--- src/rtl/eth_link_bringup_ctrl.sv ---
// eth_link_bringup_ctrl: sequences PLL -> PCS -> MAC reset release for a 10G link on the slowest clock.
// Latency: outputs are registered and change on the same edge as o_state; no backpressure (status/reset outputs only).
// ETH_BRINGUP_RETRY_LIMIT_EN: caps retries at MAX_RETRIES and enables the sticky FAIL state.
module eth_link_bringup_ctrl #(
  parameter int RST_CYCLES    = 16,
  parameter int LOCK_TIMEOUT  = 1000000,
  parameter int STABLE_CYCLES = 1024,
  parameter int MAX_RETRIES   = 7
) (
  input  logic       i_clk,
  input  logic       i_reset,
  input  logic       i_restart,
  input  logic       i_pll_locked,
  input  logic       i_block_lock,
  output logic       o_pll_reset,
  output logic       o_pcs_reset,
  output logic       o_mac_reset,
  output logic       o_link_up,
  output logic [2:0] o_state,
  output logic [7:0] o_retry_count,
  output logic       o_fail
);

  typedef enum logic [2:0] {
    IDLE      = 3'd0,
    PLL_RST   = 3'd1,
    PLL_WAIT  = 3'd2,
    PCS_RST   = 3'd3,
    LOCK_WAIT = 3'd4,
    LINK_UP   = 3'd5,
    FAIL      = 3'd6
  } state_t;

`ifdef ETH_BRINGUP_RETRY_LIMIT_EN
  localparam bit LIMIT_EN = 1'b1;
`else
  localparam bit LIMIT_EN = 1'b0;
`endif

  // One timer serves both the reset-hold and the lock-timeout windows.
  localparam int TMR_MAX = (LOCK_TIMEOUT > RST_CYCLES) ? LOCK_TIMEOUT : RST_CYCLES;
  localparam int TMR_W   = $clog2(TMR_MAX) + 1;
  localparam int STB_W   = $clog2(STABLE_CYCLES) + 1;

  localparam logic [TMR_W-1:0] RST_LAST = TMR_W'(RST_CYCLES - 1);
  localparam logic [TMR_W-1:0] TO_LAST  = TMR_W'(LOCK_TIMEOUT - 1);
  localparam logic [STB_W-1:0] STB_LAST = STB_W'(STABLE_CYCLES - 1);

  state_t           state;
  state_t           nxt_state;
  logic [TMR_W-1:0] tmr;
  logic [STB_W-1:0] stb;
  logic             retry_evt;
  logic             move;
  logic             pll_lost;
  logic             limit_hit;
  logic             timed;

  assign o_state   = state;
  assign pll_lost  = !i_pll_locked && (state == PCS_RST || state == LOCK_WAIT || state == LINK_UP);
  assign limit_hit = LIMIT_EN && ({24'd0, o_retry_count} >= 32'(MAX_RETRIES));
  assign timed     = (state == PLL_RST) || (state == PLL_WAIT) || (state == PCS_RST) || (state == LOCK_WAIT);
  // A held restart re-enters PLL_RST every cycle, so it counts as a transition too.
  assign move      = i_restart || (nxt_state != state);

  always_comb begin
    nxt_state = state;
    retry_evt = 1'b0;
    if (i_restart) begin
      nxt_state = PLL_RST;
    end else if (pll_lost) begin
      nxt_state = PLL_RST;
      retry_evt = 1'b1;
    end else if (state == LINK_UP && !i_block_lock) begin
      nxt_state = PCS_RST;
      retry_evt = 1'b1;
    end else begin
      case (state)
        IDLE:     nxt_state = PLL_RST;
        PLL_RST:  if (tmr == RST_LAST) nxt_state = PLL_WAIT;
        PLL_WAIT: begin
          if (tmr == TO_LAST) begin
            nxt_state = PLL_RST;
            retry_evt = 1'b1;
          end else if (i_pll_locked) begin
            nxt_state = PCS_RST;
          end
        end
        PCS_RST:  if (tmr == RST_LAST) nxt_state = LOCK_WAIT;
        LOCK_WAIT: begin
          // Reaching the stable count beats a timeout landing on the same cycle.
          if (i_block_lock && stb == STB_LAST) begin
            nxt_state = LINK_UP;
          end else if (tmr == TO_LAST) begin
            nxt_state = PCS_RST;
            retry_evt = 1'b1;
          end
        end
        default:  nxt_state = state;
      endcase
    end
    if (retry_evt && limit_hit) nxt_state = FAIL;
  end

  always_ff @(posedge i_clk) begin
    if (i_reset) begin
      state         <= IDLE;
      tmr           <= '0;
      stb           <= '0;
      o_retry_count <= '0;
      o_pll_reset   <= 1'b1;
      o_pcs_reset   <= 1'b1;
      o_mac_reset   <= 1'b1;
      o_link_up     <= 1'b0;
`ifdef ETH_BRINGUP_RETRY_LIMIT_EN
      o_fail        <= 1'b0;
`endif
    end else begin
      state <= nxt_state;
      tmr   <= (move || !timed) ? '0 : tmr + 1'b1;
      stb   <= (move || !i_block_lock || state != LOCK_WAIT) ? '0 : stb + 1'b1;

      if (i_restart || (nxt_state == LINK_UP && state != LINK_UP)) begin
        o_retry_count <= '0;
      end else if (retry_evt && !limit_hit && o_retry_count != 8'hFF) begin
        o_retry_count <= o_retry_count + 8'd1;
      end

      // Outputs decode the next state so they line up with o_state.
      o_pll_reset <= (nxt_state == IDLE) || (nxt_state == PLL_RST) || (nxt_state == FAIL);
      o_pcs_reset <= !((nxt_state == LOCK_WAIT) || (nxt_state == LINK_UP));
      o_mac_reset <= (nxt_state != LINK_UP);
      o_link_up   <= (nxt_state == LINK_UP);
`ifdef ETH_BRINGUP_RETRY_LIMIT_EN
      o_fail      <= (nxt_state == FAIL);
`endif
    end
  end

`ifndef ETH_BRINGUP_RETRY_LIMIT_EN
  assign o_fail = 1'b0;
`endif

endmodule

--- config.mk ---
export PLATFORM = ihp-sg13g2
export DESIGN_NAME = eth_link_bringup_ctrl
export DESIGN_NICKNAME = d
export VERILOG_FILES = /design/src/rtl/eth_link_bringup_ctrl.sv
export SDC_FILE = /design/constraint.sdc
export NUM_CORES = 1
export LEC_CHECK = 0
export BUFFER_PORTS_ARGS = -buffer_cell sg13g2_buf_2
export CAP_MARGIN = 20
export CORE_MARGIN = 20
export CORE_UTILIZATION = 25
export CTS_BUF_LIST = sg13g2_buf_8
export DETAILED_ROUTE_END_ITERATION = 8
export PLACE_DENSITY_LB_ADDON = 0.05
export SLEW_MARGIN = 20
export SYNTH_ARGS = -nofsm -noshare
export SYNTH_HDL_FRONTEND = slang
export SYNTH_SLANG_ARGS = --single-unit
--- constraint.sdc ---
create_clock -name i_clk -period 2.05 [get_ports i_clk]
set_input_delay 0.41 -clock i_clk [delete_from_list [all_inputs] [get_ports i_clk]]
set_output_delay 0.41 -clock i_clk [all_outputs]
set_load 0.005 [all_outputs]
# == Word level (Yosys, flattened, before mapping) ==
# Index checks and enable logic that the tools add are counted.
# totals
reg_bits,47
latchBits,0
ram_bits,0
romBits,0
mem_count,0
# op_classes
addsub,3
multipliers,0
div,0
magnitude_cmp,0
eq_ne,17
shift,0
mux,16
n_bitwise,0
reduce_logical,27
# ops
cell,count
3-bit two-way mux,9
"21-bit by 1-bit adder with 21-bit output, second input constant",1
"21-bit by 20-bit == test with 1-bit output, second input constant",1
"21-bit by 4-bit == test with 1-bit output, second input constant",1
"3-bit == test, second input constant",5
3-bit case mux with 5 select lines,1
1-bit logical OR,13
"11-bit by 1-bit adder with 11-bit output, second input constant",1
"11-bit by 10-bit == test with 1-bit output, second input constant",1
"3-bit != test, second input constant",3
"8-bit by 1-bit adder with 8-bit output, second input constant",1
"8-bit != test, second input constant",1
"3-bit by 1-bit == test with 1-bit output, second input constant",2
"3-bit by 2-bit == test with 1-bit output, second input constant",2
3-bit logical NOT,2
2-bit OR reduction,3
1-bit logical AND,5
1-bit two-way mux,5
1-bit logical NOT,4
3-bit != test,1
1-bit case mux with 2 select lines,1

# == Longest topological paths before layout ==
# Gate-level depths: netlist (run 1).
# depth
word_depth,12
depth_mapped,9
depth_no_buf,8

# == Least setup slack after synthesis (run 1) ==
# Ideal clock, no wire load.
# synth_path
path_kind,reg2reg
from,register tmr[16]
to,register tmr[13]
setup_time_ns,0.119
t_arrival_ns,1.417
path_slack_ns,0.514
stages_incl_launch_ff,9
period_less_slack_ns,1.536
cell_sequence,dfrbpq_1 nand4_1 nor4_2 a21oi_1 nor4_2 mux2_1 o21ai_1 buf_8 nor2_1
# synth_via
elab_chain_len,11
# synth_lines
item,line_no,source
start: declaration,51,logic [TMR_W-1:0] tmr;
start signal: assignment,120,tmr <= (move || !timed) ? '0 : tmr + 1'b1;
21-bit by 20-bit == test with 1-bit output,"82, 94",
3-bit two-way mux,94,end else if (tmr == TO_LAST) begin
3-bit two-way mux,92,if (i_block_lock && stb == STB_LAST) begin
3-bit case mux with 5 select lines *,78,case (state)
3-bit two-way mux *,74,end else if (state == LINK_UP && !i_block_lock) begin
3-bit two-way mux *,71,end else if (pll_lost) begin
3-bit two-way mux *,69,if (i_restart) begin
3-bit != test *,64,assign move = i_restart || (nxt_state != state);
1-bit logical OR *,64,
1-bit logical OR *,120,
2-bit OR reduction (no line) *,n/a,
# Every way passes the cells marked *; elsewhere a longest branch is shown, timed or not.
# A chain may end at the register's enable or synchronous reset.

# == Worst setup path after layout (run 1) ==
# layout_path
from,register stb[0]
to,register stb[5]
# layout_via
elab_chain_len,12
# layout_lines
item,line_no,source
start: declaration,52,logic [STB_W-1:0] stb;
start signal: assignment,121,stb <= (move || !i_block_lock || state != LOCK_WAIT) ? '0 : stb + 1'b1;
11-bit by 10-bit == test with 1-bit output,92,
1-bit logical AND,92,
3-bit two-way mux,92,
3-bit case mux with 5 select lines,78,
3-bit two-way mux,74,
3-bit two-way mux,71,
3-bit two-way mux,69,
3-bit != test,64,
1-bit logical OR,64,
1-bit logical OR (2 in series),121,
2-bit OR reduction (no line),n/a,
# Parallel ways exist; a longest one is shown, timed or not.

==> results of run 1 <==
## through the flow
step / std cells / setup slack [ps] / area, µm² / utilization
finish: 364 / 269 / 5470 / 0.301
detailed placement: 354 / 192 / 5250 / 0.289
CTS: 364 / 223 / 5470 / 0.301
global route: 364 / 32.8 / 5470 / 0.301
global placement: 354 / 209 / 5250 / 0.289
floorplan: 329 / 514 / 5060 / -
## synth_stat cells (all sizes together) (2+ instances only)
| library cell | n | share of area |
|---|---|---|
| nor4 | 13 | 0.039 |
| nand3b | 5 | 0.013 |
| dfrbpq | 47 | 0.49 |
| nand3 | 11 | 0.021 |
| a21o | 2 | 0.0054 |
| o21ai | 5 | 0.0096 |
| and4 | 11 | 0.034 |
| and3 | 6 | 0.016 |
| and2 | 10 | 0.019 |
| nor3 | 11 | 0.023 |
| nand2 | 19 | 0.029 |
| a21oi | 16 | 0.031 |
| nor2b | 6 | 0.012 |
| xor2 | 15 | 0.046 |
| inv | 7 | 0.0081 |
| or2 | 5 | 0.0096 |
| nand4 | 12 | 0.028 |
| or3 | 2 | 0.0054 |
| nand2b | 6 | 0.012 |
| buf | 8 | 0.020 |
| nor2 | 45 | 0.071 |
| xnor2 | 16 | 0.049 |
## area by class of cell
cell class,count,share of cell area
clock buffer,9,0.0388
inverter,7,0.00696
timing repair buffer,33,0.0534
sequential,47,0.421
tie,48,0.0637
clock inverter,1,0.000995
multi-input combinational,219,0.415
## power by group through the flow
stage          combinational (mW)  clock [mW]  sequential (mW)
3_3_place_gp               0.0411           0             1.25
5_1_grt                    0.0476       0.624             1.23
4_1_cts                    0.0406       0.586             1.24
2_1_floorplan              0.0299           0             1.25
6_report                   0.0414       0.558             1.24
3_5_place_dp               0.0405           0             1.25
## critical path, stage by stage, from the launching register on
cell and delay (ps):
dfrbpq_1 240, nand4_1 200, or4_1 280, and4_1 140, o21ai_1 100, and4_1 200
nand3_1 220, buf_1 190, nor2_1 80
## per-layer routing
metal   up-vias  share of wire  GRT usage
Metal5        -              0          0
Metal1     1134              -          -
Metal4        0         0.0021          0
Metal2      892           0.49     0.0836
Metal3       10           0.50     0.0687
## cells by family (layout without fill, tap and decap cells)
logic type	count (synthesis)	in the layout	share of synthesized area
AND/OR/NAND/NOR	163	163	0.334
flip-flops	47	47	0.488
XOR/XNOR	31	31	0.0953
AO/OA/AOI/OAI	24	24	0.0480
buffers and inverters	15	50	0.0280
other	2	48	0.00307
multiplexers	1	1	0.00384
## sequential cells by signal, indices dropped and copies added, names as in the netlist
register / flops
o_link_up: 1
o_mac_reset: 1
o_pcs_reset: 1
o_pll_reset: 1
o_retry_count: 8
o_state: 3
stb: 11
tmr: 21
## path summary, 6_finish.rpt
kind / end / slack, ps / cells after the start
min reg2reg: o_retry_count[2] / 310 / 2
max: stb[5] / 270 / 8
min: o_retry_count[2] / 310 / 2
max reg2reg: stb[5] / 270 / 8
==> metrics, run 1 <==
outcome=finished, final reports clean; setup bufs post-CTS=0; core area=18200 µm²; CTS tree=built; CTS Buffer Depth=2; Crit Path Category=flip-flop to flip-flop; FF+latch count, synth=47; highest-count cells in the layout ignoring fill and taps=dfrbpq_1 (47), tiehi (47), nor2_1 (43); origin of the worst min-delay path=o_retry_count[2]; Internal=1.57 mW; Metal3 wire length=4120 µm; Pwr Density=336 nW/µm²; Max-Cap Viols=0; Worst setup EP type=flip-flop; Register Area=2300 µm²; largest net degree at the start of global routing=9; grt ovf=0; PortBufs=19; Top FF cell, synth=dfrbpq_1; Critical Path Start=stb[0]; Worst EP required=2100 ps; Tap Cells=0; Die Height=177 µm; io pins=21; Post-Route WL=8170 µm; sinks on the clock net=47; die area=31500 µm²; hpwl dp=6400 µm; Slew headroom=0.875; WL Metal4=17 µm; Synth Instances=283; wire length per cell=22.4 µm; Reg power frac=0.673; Fillers=1236; RSZ-0062 raised after global routing=no; Synthesis Warnings=1; routed length on Metal2=4030 µm; Worst-path clk slew=30 ps; fin. max-slew vios=0; Final period util=0.869; total CTS buffers=9; Synth Cell Area=4720 µm²; First-pass DRT Iterations=4; share of cells above drive strength 1=0.102; H-tree level count=3; Switching Share=0.144; final hold viol count=0; CP Max Fanout=7; initial antenna violation count=0; GR Util All Layers=0.0377; via count=2036; Pleak=806 nW; starting density of the core=0.260; Min Hold Slack=306 ps; PnR Total Power=1.84 mW; die width=177 µm; Layout area overhead=15.9%; Syn Area/Cell=16.7 µm²; switching power summed over all nets=264 µW; Critical Path AT=1830 ps; worst-margin pin slew=315 ps; DRT antenna net count=0; unique cell type count in the Yosys netlist=32; DRC=0; CTS Root Cell=buf_8; Skew-Pair Late Insertion Delay=180 ps; first-pass GRT wire length=13200 µm; area occupied by multi-input gates=2270 µm²; setup TNS=0 ps; sequential area share after synthesis=0.488; Hold WC Path Type=flip-flop to flip-flop; setup violators final=0; max-fanout violation count=0; cts repair resizes=0; Hold-fix buffers, CTS=0; routability cong.=0.454; vias in the first global route=2171; f_max=0.561 GHz; Setup crit start kind=flip-flop; nets@finish=370; Vias/cell=5.59; Tmin final=1780 ps; clk_skew=4.57 ps; # diodes=0; power share of the clock group=0.304; Worst VDD drop=0.00353 V; Logic pwr share=0.023; DR iter-0 viols=56; row cnt=35; reg-to-reg critical path startpoint=stb[0]
(Power assumes the default switching activity.)
==> run 2: changes to the inputs <==
CELL_PAD_IN_SITES_DETAIL_PLACEMENT = 1   (was default)
CELL_PAD_IN_SITES_GLOBAL_PLACEMENT = 1   (was default)
CORE_MARGIN = default   (was 20)
==> run 2 against run 1 <==
  * Final cell count down 0.55%
  * Non-clock buffer count down 2
  * Total power up 0.20%
  * Sequential cell count unchanged
  * Register-to-register slack worse by 20 ps
  * Via count down 0.49%
  * Clock power up 0.9%
  * Die area down 5.6%
  * Final area down 0.53%
  * Wire length up 6.4%
  * Hold slack better by 2.1 ps
==> metrics, run 2 (same netlist as run 1, synthesis figures left out) <==
DR iter-0 viols=33; Layout area overhead=15.3%; die area=29700 µm²; clk_skew=3.22 ps; sinks on the clock net=47; die width=172 µm; R2R cell count=8; CTS tree=built; f_max=0.556 GHz; Hold-fix buffers, CTS=0; Finished Core Util=0.301; Final period util=0.878; origin of the worst min-delay path=o_retry_count[2]; final hold viol count=0; starting density of the core=0.261; setup bufs post-CTS=0; worst-margin pin slew=304 ps; Crit Path Category=flip-flop to flip-flop; Worst EP required=2100 ps; critical path depth=8; vias in the first global route=2254; setup violators final=0; Max-Cap Viols=0; Die Height=172 µm; CTS Buffer Depth=2; register with the highest flop count=tmr; largest net degree at the start of global routing=9; Pleak=779 nW; DRT antenna net count=0; Skew-Pair Late Insertion Delay=170 ps; Non-Filler Instances=362; nets@finish=368; share of cells above drive strength 1=0.102; CP Cell Sequence=nand4_1 -> or4_1 -> and4_1 -> o21ai_1 -> and4_1 -> nand3_1 -> buf_1 -> nor2_1; Cells after DPL=352; RSZ-0062 raised after global routing=no; design area=5440 µm²; Min Hold Slack=308 ps; Final WS setup=251 ps; GR Util All Layers=0.0424; row cnt=35; Tap Cells=0; routability cong.=0.441; core area=18100 µm²; Worst-path clk slew=30 ps; pre-CTS setup slack=190 ps; Critical Path Most Common Cell=and4_1; via count=2026; First-pass DRT Iterations=4; Crit path largest cell delay=270 ps; hpwl dp=6740 µm; fin. max-slew vios=0; CP Max Fanout=6; placed inst area=5230 µm²; Vias/cell=5.60; Worst VDD drop=0.00306 V; io pins=21; Hold WC Path Type=flip-flop to flip-flop; grt ovf=0; Worst setup EP type=flip-flop; highest-count cells in the layout ignoring fill and taps=dfrbpq_1 (47), tiehi (47), nor2_1 (43); largest registers=tmr: 21 flops, stb: 11 flops, o_retry_count: 8 flops; max-fanout violation count=0; outcome=finished, final reports clean; cts repair resizes=0; CTS Root Cell=buf_8; CP max stage cell=or4_1; PnR Total Power=1.84 mW; Slew headroom=0.879; # diodes=0; Pwr Density=338 nW/µm²; reg-to-reg critical path startpoint=stb[1]; Tmin final=1800 ps; max FFs per register=21; Setup crit start kind=flip-flop; PortBufs=19; total CTS buffers=9; first-pass GRT wire length=14100 µm; Post-Route WL=8690 µm; setup TNS=0 ps; H-tree level count=3; Worst Hold Path Cells=2; wire length per cell=24.0 µm; Critical Path AT=1850 ps; DRC=0; Critical Path Start=stb[1]; initial antenna violation count=0; critical path buffer and inverter count=1; Crit path max-delay family=simple AND/OR/NAND/NOR gates
==> run 2: changes by cell type in the layout (fill, tap and decap cells not counted), sizes merged <==
cell,delta
buf,-2
==> run 2: path summary, 6_finish.rpt <==
path                                          to  slack, ps
worst max-delay path                      stb[5]        250
worst max register to register            stb[5]        250
worst min-delay path            o_retry_count[2]        310
worst min register to register  o_retry_count[2]        310
==> run 2: worst register-to-register path: stages (launching register included) <==
cell and delay, ps:
dfrbpq_1 230, nand4_1 220, or4_1 270, and4_1 140, o21ai_1 90, and4_1 190, nand3_1 270, buf_1 200
nor2_1 80
==> run 2: final cells by class <==
class / instances / area [µm²]
multi-input combinational: 219 / 2270
clock buffer: 9 / 212
fill: 1316 / 12700
sequential: 47 / 2300
inverter: 7 / 38.1
tie: 48 / 348
clock inverter: 1 / 5.44
timing repair buffer: 31 / 263
==> run 2: routing by layer <==
layer   GRT usage  part of all wire  vias up  wire length (µm)
Metal5          0                 0        -                 0
Metal4          0            0.0028        0                24
Metal3     0.0753              0.49        8              4290
Metal2     0.0961              0.50      889              4380
Metal1          -                 -     1129                 -
==> run 2: power breakdown <==
group	total, mW	internal, mW	switching [mW]
Sequential	1.24	1.23	0.00275
Combinational	0.0394	0.0116	0.0277
Clock	0.563	0.324	0.238
==> run 3: changes to the inputs <==
MAX_ROUTING_LAYER = Metal4   (was default)
==> run 3 against run 2 <==
  * Hold slack hardly changed
  * Wire length hardly changed
  * Global-route usage is 1.6 points higher
  * Setup slack worse by 3.2 ps
  * Critical path type unchanged
==> metrics, run 3 (same netlist as run 1, synthesis figures left out) <==
total CTS buffers=9; CTS tree=built; gr busiest metal=Metal2; Max-Cap Viols=0; # diodes=0; Final period util=0.879; Critical Path AT=1850 ps; Worst-path clk slew=30 ps; Fillers=1316; placed inst area=5230 µm²; pre-CTS setup slack=190 ps; first-pass GRT wire length=14100 µm; DRC=0; core area=18100 µm²; routability cong.=0.540; Layout area overhead=15.3%; Pleak=779 nW; vias in the first global route=2262; starting density of the core=0.261; CTS Buffer Depth=2; H-tree level count=3; cts repair resizes=0; Post-Route WL=8700 µm; worst-margin pin slew=304 ps; Critical Path Start=stb[1]; max FFs per register=21; DR iter-0 viols=36; Slew headroom=0.879; grt ovf=0; final hold viol count=0; reg-to-reg critical path startpoint=stb[1]; clk_skew=3.49 ps; Tmin final=1800 ps; Worst VDD drop=0.00305 V; First-pass DRT Iterations=4; nets@finish=368; Crit Path Category=flip-flop to flip-flop; design area=5440 µm²; Vias/cell=5.67; Worst EP required=2100 ps; setup TNS=0 ps; Die Height=172 µm; Hold WC Path Type=flip-flop to flip-flop; fin. max-slew vios=0; wire length per cell=24.0 µm; largest net degree at the start of global routing=9; sinks on the clock net=47; Worst setup EP type=flip-flop; Final WS setup=248 ps; share of cells above drive strength 1=0.102; setup violators final=0; io pins=21; die width=172 µm; Pwr Density=338 nW/µm²; Min Hold Slack=308 ps; highest-count cells in the layout ignoring fill and taps=dfrbpq_1 (47), tiehi (47), nor2_1 (43); Tap Cells=0; CP Max Fanout=6; GR Util All Layers=0.0586; Setup crit start kind=flip-flop; max-fanout violation count=0; die area=29700 µm²; CTS Root Cell=buf_8; largest registers=tmr: 21 flops, stb: 11 flops, o_retry_count: 8 flops; routing usage on Metal2=0.0961; row cnt=35; GR Layer Usage Metal4=0; Skew-Pair Late Insertion Delay=170 ps; GRT Metal3 Usage=0.0751; Finished Core Util=0.301; PortBufs=19; register with the highest flop count=tmr; DRT antenna net count=0; RSZ-0062 raised after global routing=no; via count=2051; f_max=0.555 GHz; outcome=finished, final reports clean; initial antenna violation count=0; hpwl dp=6740 µm; origin of the worst min-delay path=o_retry_count[2]
run 3: layout make-up:
cell class                      instances  area, µm²  share of cell area
Sequential cell                        47       2300               0.423
Multi-Input combinational cell        219       2270               0.418
Tie cell                               48        348              0.0640
Timing Repair Buffer                   31        263              0.0483
Clock buffer                            9        212              0.0390
Inverter                                7       38.1             0.00700
Clock inverter                          1       5.44             0.00100
run 3: critical path: stages (launching register included):
cell      delay, ps
dfrbpq_1        230
nand4_1         220
or4_1           270
and4_1          140
o21ai_1          90
and4_1          190
nand3_1         270
buf_1           190
nor2_1           80
run 3: where the power goes:
| part | internal [mW] | total, mW | switching [mW] |
|---|---|---|---|
| clock | 0.324 | 0.563 | 0.238 |
| sequential | 1.23 | 1.24 | 0.00276 |
| combinational | 0.0116 | 0.0394 | 0.0277 |
run 3: path summary, 6_finish.rpt:
check	endpoint	slack, ps	depth (start not counted)
min reg2reg	o_retry_count[2]	310	2
min	o_retry_count[2]	310	2
max reg2reg	stb[6]	250	8
max	stb[6]	250	8
run 3: repair_timing:
action	4_1_cts	5_1_grt
setup endpoints to repair	0	1
hold buffers	0	0
setup buffers	0	0
run 3: per-stage QoR:
stage / total power, mW / std cells
after CTS: 1.87 / 362
after global placement: 1.29 / 352
after detailed placement: 1.29 / 352
after global routing: 1.91 / 362
after floorplan: 1.28 / 329
final: 1.84 / 362
run 3: layer usage:
metal / routed length (µm) / part of all wire
Metal2: 4380 / 0.50
Metal3: 4300 / 0.49
Metal4: 23 / 0.0026
Metal5: 0 / 0
